File: src/rtl/pq_dispatcher.sv
// pq_dispatcher: consumer side of the AnTiQ priority queue.
// Pops the head cell once its deadline is reached and hands it downstream over valid/ready.
module pq_dispatcher #(
  parameter int TIME_WIDTH  = 16,
  parameter int LATE_THRESH = 45,
  parameter int LCNT_WIDTH  = 16
) (
  input  logic                  clk_i,
  input  logic                  rst_ni,
  input  logic                  enable_i,
  input  logic                  tick_i,
  input  logic                  time_load_i,
  input  logic [TIME_WIDTH-1:0] time_val_i,
  input  logic                  head_valid_i,
  input  logic [TIME_WIDTH-1:0] head_data_i,
  input  logic [TIME_WIDTH-1:0] head_id_i,
  output logic                  pop_o,
  output logic                  out_valid_o,
  input  logic                  out_ready_i,
  output logic [TIME_WIDTH-1:0] out_id_o,
  output logic [TIME_WIDTH-1:0] out_time_o,
  output logic                  out_late_o,
  output logic [TIME_WIDTH-1:0] now_o,
  output logic [LCNT_WIDTH-1:0] late_cnt_o,
  output logic                  busy_o
);

  typedef enum logic {IDLE = 1'b0, SETTLE = 1'b1} state_t;

  localparam logic [TIME_WIDTH-1:0] LP_THRESH = TIME_WIDTH'(LATE_THRESH);

  state_t                r_state;
  logic [TIME_WIDTH-1:0] r_now;
  logic [TIME_WIDTH-1:0] r_out_id;
  logic [TIME_WIDTH-1:0] r_out_time;
  logic                  r_out_late;
  logic                  r_out_valid;
  logic                  r_pop;
  logic [LCNT_WIDTH-1:0] r_late_cnt;

  logic [TIME_WIDTH-1:0] w_diff;
  logic                  w_due;
  logic                  w_late;
  logic                  w_slot_free;
  logic                  w_accept;
  logic                  w_fire;

  // Modular lateness: a clear MSB means the deadline lies in the past half range.
  assign w_diff      = r_now - head_data_i;
  assign w_due       = head_valid_i && !w_diff[TIME_WIDTH-1];
  assign w_late      = w_diff > LP_THRESH;
  assign w_accept    = r_out_valid && out_ready_i;
  assign w_slot_free = !r_out_valid || out_ready_i;
  assign w_fire      = enable_i && w_due && w_slot_free;

  always_ff @(posedge clk_i or negedge rst_ni) begin
    if (!rst_ni) begin
      r_now <= '0;
    end else if (time_load_i) begin
      r_now <= time_val_i;
    end else if (tick_i) begin
      r_now <= r_now + TIME_WIDTH'(1);
    end
  end

  // SETTLE blocks re-evaluation while the queue is still removing the popped head.
  always_ff @(posedge clk_i or negedge rst_ni) begin
    if (!rst_ni) begin
      r_state     <= IDLE;
      r_pop       <= 1'b0;
      r_out_valid <= 1'b0;
      r_out_id    <= '0;
      r_out_time  <= '0;
      r_out_late  <= 1'b0;
      r_late_cnt  <= '0;
    end else begin
      case (r_state)
        IDLE: begin
          if (w_fire) begin
            r_out_id    <= head_id_i;
            r_out_time  <= head_data_i;
            r_out_late  <= w_late;
            r_out_valid <= 1'b1;
            r_pop       <= 1'b1;
            r_state     <= SETTLE;
            if (w_late && (r_late_cnt != '1)) begin
              r_late_cnt <= r_late_cnt + LCNT_WIDTH'(1);
            end
          end else begin
            r_pop <= 1'b0;
            if (w_accept) begin
              r_out_valid <= 1'b0;
            end
          end
        end
        SETTLE: begin
          r_pop   <= 1'b0;
          r_state <= IDLE;
          if (w_accept) begin
            r_out_valid <= 1'b0;
          end
        end
        default: begin
          r_pop   <= 1'b0;
          r_state <= IDLE;
        end
      endcase
    end
  end

  assign pop_o       = r_pop;
  assign out_valid_o = r_out_valid;
  assign out_id_o    = r_out_id;
  assign out_time_o  = r_out_time;
  assign out_late_o  = r_out_late;
  assign now_o       = r_now;
  assign late_cnt_o  = r_late_cnt;
  assign busy_o      = (r_state == SETTLE);

endmodule

File: config.mk
export PLATFORM = asap7
export DESIGN_NAME = pq_dispatcher
export DESIGN_NICKNAME = d
export VERILOG_FILES = /design/src/rtl/pq_dispatcher.sv
export SDC_FILE = /design/constraint.sdc
export NUM_CORES = 1
export LEC_CHECK = 0
export BUFFER_PORTS_ARGS = -buffer_cell BUFx3_ASAP7_75t_R
export CORE_AREA = 1 1 12.5 12.7
export CORNER = TC
export CTS_BUF_LIST = BUFx4_ASAP7_75t_R
export DETAILED_ROUTE_END_ITERATION = 10
export DIE_AREA = 0 0 13.5 13.7
export GPL_ROUTABILITY_DRIVEN = 0
export PLACE_DENSITY = 0.75
export SLEW_MARGIN = 15
export SYNTH_ARGS = -nofsm -noshare
export SYNTH_HDL_FRONTEND = slang
export SYNTH_SLANG_ARGS = --single-unit
File: constraint.sdc
# times in ps, capacitances in fF
create_clock -name clk_i -period 900 [get_ports clk_i]
set_input_delay 0 -clock clk_i [delete_from_list [all_inputs] [get_ports clk_i]]
set_output_delay 0 -clock clk_i [all_outputs]
set_load 2 [all_outputs]
==> metrics.md, run 1 <==
| Metric | Value |
|---|---|
| Sequential power share | 37.7% |
| Status | finished clean |
| H-tree level count | 3 |
| DRT Wirelength | 1340 um |
| Switching Power | 0.000132 W |
| Final non-filler cell total | 859 |
| Worst setup SP type | flop |
| Leakage power | 68.1 nW |
| Critical Path End Type | flop |
| IO Pins | 123 |
| RSZ-0062 raised after global routing | false |
| Flop-to-flop setup slack | 304 ps |
| Hold Violations, Final | 0 |
| Switch share | 35.9% |
| Setup TNS | 0 ps |
| Mapped Cells | 467 |
| Final min period | 596 ps |
| Fmax achieved | 1680 MHz |
| Area delta synth->final | 38.8% |
| Layout fillers | 643 |
| First-pass GRT wire length | 2260 um |
| Vias in the first global route | 5095 |
| Worst r2r src | now_o[1]$_DFFE_PN0P_ |
| Cell Area, Synth | 64.1 sq um |
| Most frequent cells in the layout | BUFx2, BUFx3, INVx1, DFFASRHQNx1, TIEHIx1 |
| # port buffers | 122 |
| Ratio of cells with drive above 1 in the final layout | 53.2% |
| Starting density of the core | 48.2% |
| Final setup fails | 0 |
| Worst Path Required | 956 ps |
| Hold slack | 1.86 ps |
| Num CTS Buffers | 9 |
| Max Slew Vio Count | 0 |
| P_int | 0.000235 W |
| Latest clock arrival within the worst-skew pair | 64 ps |
| Total Power | 0.000367 W |
| Antenna diodes | 0 |
| Avg WL per Cell | 1.56 um |
| Antenna Nets Post-Route | 0 |
| Clock Sinks | 67 |
| Register area share after synthesis | 39.6% |
| Pwr dens | 4120 nW/um^2 |
| WS Path Type | flop to flop |
| Setup bufs post-CTS | 0 |
| Clock slew at reported path FFs | 25 ps |
| DRT iter0 DRCs | 108 |
| 1st-pass router iterations | 3 |
| Total Nets Final | 825 |
| Die area | 185 sq um |
| Worst VDD drop | 1440 uV |
| Ys flop type | DFFASRHQNx1 |
| Final Cycle Share | 66.2% |
| Worst hold path type | primary input to asynchronous set/reset pin |
| Root buf cell | BUFx4 |
| Worst slew pin tran | 243 ps |
| DP Wirelength | 964 um |
| DRC | 0 |
| RR Endpoint | out_time_o[13]$_DFFE_PN0P_ |
| Async SR Flop Fraction | 100% |
| Area leader, netlist | DFFASRHQNx1 |
| Placeable Area | 133 sq um |
| Global Route Usage Sum | 9.21% |
| Multi-input gate area | 33.2 sq um |
| Die width | 13.5 um |
| Library cells used by synthesis | 42 |
| Mapped Avg Cell Area | 0.137 sq um |
| Synth Register Bits | 67 |
| Post-Place Cells | 718 |
| GR Overflow Total | 0 |
| Max_cap viols | 0 |
| WP data arrival | 652 ps |
| Pin count of the biggest net entering global routing | 68 |
| Clock Skews | 4.82 ps |
| # rows | 43 |
| Logic pwr share | 47.5% |
| FF-to-FF path depth | 11 |
| CTS Buffer Depth | 2 |
| Register area | 25.4 sq um |
| Vias per inst | 5.90 |
| Die Ht | 13.7 um |
| CTS tree | built |
| Via count | 5072 |
| Share of the synthesized area in the top cell type | 39.6% |
| Yosys warning total | 1 |
| Clk pwr share | 14.8% |
| Slew HR | 24.1% |
| Hold_buf cts | 123 |
| Crit path max fanout | 38 |
| Area contributors post-synth | DFFASRHQNx1, AO21x1, AND2x2, XNOR2x2, INVx1 |
power by group through the flow:
stage	logic, W	clock network, W	registers [W]
6_report	0.000174	0.0000544	0.000138
5_1_grt	0.000182	0.0000580	0.000140
4_1_cts	0.000174	0.0000552	0.000138
3_5_place_dp	0.000164	0	0.000141
3_3_place_gp	0.000163	0	0.000140
2_1_floorplan	0.000111	0	0.000136
worst max-delay path: stages, from the launching register on:
cell	delay (ps)
DFFASRHQNx1	95
NOR2x1	32
FAx1	33
AND3x1	36
AO221x2	34
AO211x2	33
AO21x1	19
AND3x1	124
INVx1	81
BUFx6f	44
BUFx6f	26
AO21x1	23
Yosys cell counts (11+ instances only):
cell type	instances
XOR2x2	15
OA21x2	11
XNOR2x2	23
OR2x2	16
AND2x2	49
AND3x1	12
XNOR2x1	14
DFFASRHQNx1	67
NAND2x1	13
INVx1	79
OR3x1	14
BUFx2	14
AO21x1	52
registers in the layout, summed over array words and instances, names as in the netlist:
signal and cells:
late_cnt_o 16, now_o 16, out_id_o 16, out_time_o 16, out_late_o 1, out_valid_o 1
pop_o 1
routing by layer:
metal  routed length, um  share of wire, %  global-route usage, %
M2                   482                36                   20.1
M3                   657                49                   18.5
M4                   145                11                   3.35
M5                    52               3.9                   3.24
M6                     0                 0                      0
M7                     0                 0                      0
how the worst max path moves through the flow:
| stage | startpoint | slack (ps) | endpoint |
|---|---|---|---|
| 3_3_place_gp | now_o[1]$_DFFE_PN0P_ | 284 | out_late_o$_DFFE_PN0P_ |
| 5_1_grt | now_o[1]$_DFFE_PN0P_ | 280 | out_time_o[12]$_DFFE_PN0P_ |
| 3_5_place_dp | now_o[1]$_DFFE_PN0P_ | 269 | out_late_o$_DFFE_PN0P_ |
| 4_1_cts | now_o[1]$_DFFE_PN0P_ | 261 | out_valid_o$_DFF_PN0_ |
| 2_1_floorplan | now_o[2]$_DFFE_PN0P_ | 436 | late_cnt_o[0]$_DFFE_PN0P_ |
| 6_report | now_o[1]$_DFFE_PN0P_ | 304 | out_time_o[13]$_DFFE_PN0P_ |
kinds of logic after synthesis:
group / count (synthesis) / share of synthesized area, %
AOI/OAI and AO/OA: 88 / 14.7
xor gates and xnor gates: 52 / 13.3
adders and majority gates: 11 / 2.48
buffers and inverters: 102 / 8.48
DFF: 67 / 39.6
other: 1 / 0.0682
and+or+nand+nor: 146 / 21.4
final cells by class:
| type | count | share of cell area, % |
|---|---|---|
| clock buffers | 10 | 1.15 |
| clock inverters | 6 | 0.459 |
| inverters | 79 | 3.88 |
| multi-input cells | 297 | 37.3 |
| flip-flops and latches | 67 | 28.5 |
| well taps | 86 | 2.82 |
| tie cells | 67 | 3.29 |
| repair buffers | 247 | 22.5 |
through the flow:
step	cell area, sq um	setup WS (ps)	utilization, %
floorplan	67.0	436	-
global placement	78.2	284	58.8
detailed placement	78.2	269	58.8
CTS	88.7	261	66.7
global route	89.0	280	66.9
finish	89.0	304	66.9
Power figures use the tool's default switching activity.
==> run 2, diff against run 1 <==
--- a/config.mk
+++ b/config.mk
@@ -5,14 +5,15 @@
 export SDC_FILE = /design/constraint.sdc
 export NUM_CORES = 1
 export LEC_CHECK = 0
+export ABC_AREA = 1
 export BUFFER_PORTS_ARGS = -buffer_cell BUFx3_ASAP7_75t_R
-export CORE_AREA = 1 1 12.5 12.7
+export CORE_AREA = 1 1 13.4 13.6
 export CORNER = TC
 export CTS_BUF_LIST = BUFx4_ASAP7_75t_R
 export DETAILED_ROUTE_END_ITERATION = 10
-export DIE_AREA = 0 0 13.5 13.7
+export DIE_AREA = 0 0 14.4 14.6
 export GPL_ROUTABILITY_DRIVEN = 0
-export PLACE_DENSITY = 0.75
+export PLACE_DENSITY = 0.77
 export SLEW_MARGIN = 15
 export SYNTH_ARGS = -nofsm -noshare
 export SYNTH_HDL_FRONTEND = slang
==> constraint.sdc (replaced) <==
# times in ps, capacitances in fF
create_clock -name clk_i -period 510 [get_ports clk_i]
set_input_delay 0 -clock clk_i [delete_from_list [all_inputs] [get_ports clk_i]]
set_output_delay 0 -clock clk_i [all_outputs]
set_load 2 [all_outputs]
==> run 2 against run 1 <==
Net effect:
- cell count grew 21%
- clock power grew 91%
- critical path depth is the same
- design area grew 18%
- largest power group unchanged
==> metrics.md, run 2 <==
| Metric | Value |
|---|---|
| Num CTS Buffers | 9 (unchanged) |
| Area contributors post-synth | DFFASRHQNx1, NOR2x1, XOR2x2, NAND2x1, INVx1 (was DFFASRHQNx1, AO21x1, AND2x2, XNOR2x2, INVx1) |
| Most instantiated cells after synthesis | INVx1, NOR2x1, DFFASRHQNx1, NAND2x1, AO21x1 (was INVx1, DFFASRHQNx1, AO21x1) |
| WL M4 | 156 um (was 145 um) |
| Die Ht | 14.6 um (was 13.7 um) |
| Ys flop type | DFFASRHQNx1 (unchanged) |
| Antenna diodes | 0 (unchanged) |
| Slowest cell delay on critical path | 92 ps (was 124 ps) |
| Final setup fails | 0 (unchanged) |
| Hold Violations, Final | 0 (unchanged) |
| M3 WL | 902 um (was 657 um) |
| DP Area | 90.5 sq um (was 78.2 sq um) |
| Most frequent cell after synthesis | INVx1 (unchanged) |
| FF-to-FF path depth | 11 (unchanged) |
| Synth Register Bits | 67 (unchanged) |
| Die width | 14.4 um (was 13.5 um) |
| RSZ-0062 raised after global routing | false (unchanged) |
| Crit-path cells | NOR2x1, FAx1, OAI21x1, AOI21x1, OAI21x1, XNOR2x1, NOR2x2, BUFx6f, NOR2x1, AO21x1, BUFx2 (was NOR2x1, FAx1, AND3x1, AO221x2, AO211x2, AO21x1, AND3x1, INVx1, BUFx6f, BUFx6f, AO21x1) |
| Pwr dens | 7330 nW/um^2 (was 4120 nW/um^2) |
| Placeable Area | 154 sq um (was 133 sq um) |
| RR Endpoint | out_time_o[11]$_DFFE_PN0P_ (was out_time_o[13]$_DFFE_PN0P_) |
| Design area | 105 sq um (was 89.0 sq um) |
| Clock slew at reported path FFs | 24 ps (was 25 ps) |
| 1st-pass router iterations | 4 (was 3) |
| Logic pwr share | 55.2% (was 47.5%) |
| DRT iter0 DRCs | 60 (was 108) |
| Max Slew Vio Count | 0 (unchanged) |
| Register area share after synthesis | 33.6% (was 39.6%) |
| Worst Path Required | 571 ps (was 956 ps) |
| Library cells used by synthesis | 33 (was 42) |
| Mapped Cells | 594 (was 467) |
| Total Nets Final | 1003 (was 825) |
| WS Path Type | flop to flop (unchanged) |
| Async SR Flop Fraction | 100% (unchanged) |
| Commonest non-fill, non-tap cell in the layout | BUFx2 |
| Critical Path End Type | flop (unchanged) |
| Register area | 25.4 sq um (unchanged) |
| # rows | 46 (was 43) |
| Post-Place Cells | 859 (was 718) |
| Max_cap viols | 0 (unchanged) |
| IO Pins | 123 (unchanged) |
| Clock Sinks | 67 (unchanged) |
| First-pass GRT wire length | 2800 um (was 2260 um) |
| GR Overflow Total | 0 (unchanged) |
| Layout fillers | 684 (was 643) |
| Ratio of cells with drive above 1 in the final layout | 43.2% (was 53.2%) |
| CTS tree | built (unchanged) |
| Area leader, netlist | DFFASRHQNx1 (unchanged) |
| Yosys warning total | 1 (unchanged) |
| Leakage power | 77.6 nW (was 68.1 nW) |
| Uppermost layer routed | M5 (unchanged) |
| Latest clock arrival within the worst-skew pair | 64 ps (about the same) |
| Total Power | 0.000767 W (was 0.000367 W) |
| Worst setup SP type | flop (unchanged) |
| Flop-to-flop setup slack | 41 ps (was 304 ps) |
| WP data arrival | 530 ps (was 652 ps) |
| Sequential power share | 31.3% (was 37.7%) |
| Avg WL per Cell | 1.62 um (was 1.56 um) |
| Status | finished clean (unchanged) |
| Cell Area, Synth | 75.6 sq um (was 64.1 sq um) |
| Share of the synthesized area in the top cell type | 33.6% (was 39.6%) |
| M2 wire length | 548 um (was 482 um) |
| Multi-input gate area | 43.5 sq um (was 33.2 sq um) |
| Clock Skews | 3.65 ps (was 4.82 ps) |
| # port buffers | 122 (unchanged) |
| Most frequent cells in the layout | BUFx2, BUFx3, INVx1, NOR2x1 (was BUFx2, BUFx3, INVx1, DFFASRHQNx1, TIEHIx1) |
| Vias per inst | 5.88 (was 5.90) |
| DRT Wirelength | 1690 um (was 1340 um) |
| Final min period | 469 ps (was 596 ps) |
| Setup crit start | now_o[1]$_DFFE_PN0P_ (unchanged) |
| Layout Utilization | 68.1% (was 66.9%) |
| H-tree level count | 3 (unchanged) |
| Starting density of the core | 49.2% (was 48.2%) |
| Final non-filler cell total | 1043 (was 859) |
| P_int | 0.000457 W (was 0.000235 W) |
| DRC | 0 (unchanged) |
| Worst r2r src | now_o[1]$_DFFE_PN0P_ (unchanged) |
| Clk pwr share | 13.5% (was 14.8%) |
| Switch share | 40.4% (was 35.9%) |
| Fmax achieved | 2130 MHz (was 1680 MHz) |
| Final Cycle Share | 92.1% (was 66.2%) |
| Setup bufs post-CTS | 0 (unchanged) |
| CP max-delay cell | DFFASRHQNx1 (was AND3x1) |
| Die area | 210 sq um (was 185 sq um) |
| Worst hold path type | primary input to flop (was primary input to asynchronous set/reset pin) |
| Area delta synth->final | 38.4% (was 38.8%) |
| Root buf cell | BUFx4 (unchanged) |
| Hold_buf cts | 166 (was 123) |
| Switching Power | 0.000310 W (was 0.000132 W) |
| DP Wirelength | 1210 um (was 964 um) |
| Pin count of the biggest net entering global routing | 68 (unchanged) |
| Mapped Avg Cell Area | 0.127 sq um (was 0.137 sq um) |
| Setup crit end | out_time_o[11]$_DFFE_PN0P_ (was out_time_o[13]$_DFFE_PN0P_) |
| Crit path max fanout | 56 (was 38) |
| Antenna Nets Post-Route | 0 (unchanged) |
| Slew HR | 60.5% (was 24.1%) |
| Via count | 6137 (was 5072) |
| Worst VDD drop | 2280 uV (was 1440 uV) |
| Global Route Usage Sum | 10.2% (was 9.21%) |
| Worst slew pin tran | 126 ps (was 243 ps) |
| Setup TNS | 0 ps (unchanged) |
| Vias in the first global route | 6213 (was 5095) |
| CTS Buffer Depth | 2 (unchanged) |
==> run 2: cell count changes in the layout (fill, tap and decap cells not counted), sizes merged, moves of 24 or more <==
cell and delta:
INV +31, XOR2 +24, OAI21 +25, BUF +45
XNOR2 -29, AND2 -35, NAND2 +76, NOR2 +76
AOI21 +25
==> run 2: kinds of logic after synthesis <==
logic type	after synthesis	synth area share (%)
adder cells (fa/ha/maj)	2	0.540
other	1	0.0579
AND/OR/NAND/NOR	217	28.2
buffers and inverters	128	8.72
flip-flops	67	33.6
AO/OA/AOI/OAI	132	18.9
XOR/XNOR	47	10.0
==> run 2: power by group through the flow <==
stage	logic, W	registers (W)	clock network (W)
2_1_floorplan	0.000259	0.000236	0
3_3_place_gp	0.000357	0.000242	0
3_5_place_dp	0.000361	0.000243	0
4_1_cts	0.000420	0.000240	0.000104
5_1_grt	0.000442	0.000243	0.000109
6_report	0.000423	0.000240	0.000104
==> run 2: layer usage <==
layer | track usage, % | vias up
M7 | 0 | -
M6 | 0 | 0
M5 | 3.70 | 0
M4 | 3.07 | 79
M3 | 23.0 | 381
M2 | 19.7 | 3215
M1 | - | 2462
==> run 2: worst min-delay path by stage <==
stage | startpoint | end | cells past startpoint
floorplan | rst_ni | late_cnt_o[0]$_DFFE_PN0P_ | 0
global placement | head_id_i[0] | out_id_o[0]$_DFFE_PN0P_ | 2
detailed placement | head_id_i[9] | out_id_o[9]$_DFFE_PN0P_ | 2
CTS | head_id_i[9] | out_id_o[9]$_DFFE_PN0P_ | 5
global route | head_id_i[14] | out_id_o[14]$_DFFE_PN0P_ | 5
finish | head_id_i[14] | out_id_o[14]$_DFFE_PN0P_ | 5
==> run 2: worst max-delay path, delay by kind of cell, from the launching register on <==
family | cells | cell delay, ps
buffers and inverters | 2 | 69
AOI/OAI and AO/OA | 4 | 107
DFF | 1 | 92
and+or+nand+nor | 3 | 95
xor gates and xnor gates | 1 | 33
adders and majority gates | 1 | 38
==> run 2: area by class of cell <==
class                      count  share of cell area (%)
clock inverter                 7                   0.795
tie                           67                    2.80
tap                           92                    2.57
clock buffer                   9                   0.878
sequential                    67                    24.3
multi-input combinational    398                    41.6
inverter                     110                    4.67
timing repair buffer         293                    22.4
==> run 2: through the flow <==
step | setup WS (ps) | hold WS, ps
2_1_floorplan | 96.7 | -21.2
3_3_place_gp | 77.1 | 23.4
3_5_place_dp | 67.5 | 23.6
4_1_cts | 57.5 | 0.0684
5_1_grt | 22.4 | 0.266
6_report | 40.5 | 3.69
==> run 3, diff against run 2 <==
--- a/config.mk
+++ b/config.mk
@@ -7,13 +7,12 @@
 export LEC_CHECK = 0
 export ABC_AREA = 1
 export BUFFER_PORTS_ARGS = -buffer_cell BUFx3_ASAP7_75t_R
-export CORE_AREA = 1 1 13.4 13.6
+export CORE_AREA = 1 1 15.8 16
 export CORNER = TC
 export CTS_BUF_LIST = BUFx4_ASAP7_75t_R
 export DETAILED_ROUTE_END_ITERATION = 10
-export DIE_AREA = 0 0 14.4 14.6
+export DIE_AREA = 0 0 16.8 17
 export GPL_ROUTABILITY_DRIVEN = 0
-export PLACE_DENSITY = 0.77
 export SLEW_MARGIN = 15
 export SYNTH_ARGS = -nofsm -noshare
 export SYNTH_HDL_FRONTEND = slang
==> run 3 against run 2 <==
Net effect:
- the flow now finishes with violations (negative hold slack)
- setup slack better by 18 ps
- sequential share of layout area up 0.11 points
- critical path type unchanged
- cell count up 0.86%
- critical endpoint is now out_id_o[1]$_DFFE_PN0P_
- non-clock buffer count down 9
- critical path depth unchanged
- hold slack worse by 6.4 ps
==> metrics.md, run 3 (same netlist as run 2, synthesis figures left out) <==
| Metric | Value |
|---|---|
| Worst setup SP type | flop (unchanged) |
| CTS tree | built (unchanged) |
| Hold Violations, Final | 9 (was 0) |
| WS Path Type | flop to flop (unchanged) |
| Placeable Area | 219 sq um (was 154 sq um) |
| Setup TNS | 0 ps (unchanged) |
| GR Overflow Total | 0 (unchanged) |
| Failing checks | negative hold slack |
| M2 wire length | 635 um (was 548 um) |
| 1st-pass router iterations | 4 (unchanged) |
| Slew HR | 58.3% (was 60.5%) |
| DRT Wirelength | 1610 um (was 1690 um) |
| Num CTS Buffers | 9 (unchanged) |
| Clock Skews | 5.32 ps (was 3.65 ps) |
| DRT iter0 DRCs | 89 (was 60) |
| Crit-path cells | NOR2x1, FAx1, OAI21x1, AOI21x1, OAI21x1, XNOR2x1, NOR2x2, BUFx6f, NOR2x1, AO21x1, BUFx2 (unchanged) |
| Ratio of cells with drive above 1 in the final layout | 42.7% (was 43.2%) |
| Pwr dens | 7280 nW/um^2 (was 7330 nW/um^2) |
| Status | finished with violations (was finished clean) |
| IO Pins | 123 (unchanged) |
| Clock Sinks | 67 (unchanged) |
| Vias per inst | 5.58 (was 5.88) |
| Max_cap viols | 0 (unchanged) |
| WP data arrival | 512 ps (was 530 ps) |
| First-pass GRT wire length | 2640 um (was 2800 um) |
| Final Cycle Share | 88.6% (was 92.1%) |
| WL M4 | 122 um (was 156 um) |
| H-tree level count | 3 (unchanged) |
| Critical Path End Type | flop (unchanged) |
| Latest clock arrival within the worst-skew pair | 65 ps (was 64 ps) |
| Global Route Usage Sum | 7.11% (was 10.2%) |
| Most frequent cells in the layout | BUFx2, BUFx3, INVx1, NOR2x1 (unchanged) |
| DP Wirelength | 1240 um (was 1210 um) |
| Final setup fails | 0 (unchanged) |
| Leakage power | 76.8 nW (was 77.6 nW) |
| DRC | 0 (unchanged) |
| Commonest non-fill, non-tap cell in the layout | BUFx2 (unchanged) |
| Area delta synth->final | 37.8% (was 38.4%) |
| Uppermost layer routed | M5 (unchanged) |
| Hold slack | -2.72 ps (was 3.69 ps) |
| Pin count of the biggest net entering global routing | 42 (was 68) |
| DP Area | 91.2 sq um (was 90.5 sq um) |
| Worst slew pin tran | 133 ps (was 126 ps) |
| FF-to-FF path depth | 11 (unchanged) |
| Layout Utilization | 47.6% (was 68.1%) |
| CP max-delay cell | DFFASRHQNx1 (unchanged) |
| RSZ-0062 raised after global routing | false (unchanged) |
| Worst hold path type | primary input to asynchronous set/reset pin (was primary input to flop) |
| Die width | 16.8 um (was 14.4 um) |
| Starting density of the core | 34.5% (was 49.2%) |
| M3 WL | 804 um (was 902 um) |
| Post_cts resized | 0 |
| Design area | 104 sq um (was 105 sq um) |
| Setup bufs post-CTS | 0 (unchanged) |
| Worst Path Required | 570 ps (was 571 ps) |
| Vias in the first global route | 5784 (was 6213) |
| Fmax achieved | 2210 MHz (was 2130 MHz) |
| Avg WL per Cell | 1.53 um (was 1.62 um) |
| Antenna diodes | 0 (unchanged) |
| Die Ht | 17 um (was 14.6 um) |
| Slowest cell delay on critical path | 92 ps (about the same) |
| Layout fillers | 1183 (was 684) |
| Root buf cell | BUFx4 (unchanged) |
| Clock slew at reported path FFs | 24 ps (about the same) |
| # rows | 55 (was 46) |
| Crit path max fanout | 41 (was 56) |
| Via count | 5869 (was 6137) |
| # port buffers | 122 (unchanged) |
| CTS Buffer Depth | 2 (unchanged) |
| Final min period | 452 ps (was 469 ps) |
| Die area | 286 sq um (was 210 sq um) |
| Max Slew Vio Count | 0 (unchanged) |
| Total Nets Final | 994 (was 1003) |
| Worst VDD drop | 1920 uV (was 2280 uV) |
| Antenna Nets Post-Route | 0 (unchanged) |
run 3: routing by layer:
layer  vias up  global-route usage [%]
M1        2444                       -
M2        3126                    15.5
M3         227                    14.8
M4          72                    2.56
M5           0                    1.72
M6           0                       0
M7           -                       0
run 3: area by class of cell:
class,count,area [sq um],share of cell area (%)
multi-input cells,398,43.5,41.8
clock buffers,9,0.919,0.882
well taps,110,3.21,3.08
flip-flops and latches,67,25.4,24.4
tie cells,67,2.93,2.81
inverters,110,4.88,4.69
repair buffers,284,22.7,21.8
clock inverters,7,0.569,0.546
run 3: report_power, final:
group,leakage [nW],internal (W),switching (W)
clock,1.71,0.0000377,0.0000637
combinational,64.0,0.000219,0.000198
sequential,11.1,0.000199,0.0000408
total,76.8,0.000455,0.000302
run 3: what timing repair did:
item | in CTS | in global routing
hold buffers | 153 | 4
endpoints found under the setup margin | 0 | 0
hold endpoints to repair | 76 | 4
run 3: worst paths after layout:
| kind | from | to | slack, ps |
|---|---|---|---|
| worst max-delay path | now_o[1]$_DFFE_PN0P_ | out_id_o[1]$_DFFE_PN0P_ | 58 |
| worst min-delay path | rst_ni | out_time_o[7]$_DFFE_PN0P_ | -3 |
| worst max register to register | now_o[1]$_DFFE_PN0P_ | out_id_o[1]$_DFFE_PN0P_ | 58 |
| worst min register to register | out_late_o$_DFFE_PN0P_ | out_late_o$_DFFE_PN0P_ | 56 |
| max in group asynchronous | rst_ni | out_time_o[1]$_DFFE_PN0P_ | 473 |
| min in group clk_i | time_val_i[6] | now_o[6]$_DFFE_PN0P_ | 4 |
run 3: through the flow:
stage                     worst slack (ps)  cells  power, W
after CTS                             57.8   1048  0.000761
after global placement                65.3    879  0.000604
after global routing                  40.7   1052  0.000789
after detailed placement              56.3    879  0.000604
after floorplan                       96.7    660  0.000495
final                                 58.3   1052  0.000757
run 3: critical path, delay by kind of cell (launching register included):
family	cells	cell delay, ps
buffers and inverters	2	66
AOI/OAI and AO/OA	4	106
DFF	1	92
xor gates and xnor gates	1	33
and+or+nand+nor	3	94
adders and majority gates	1	37
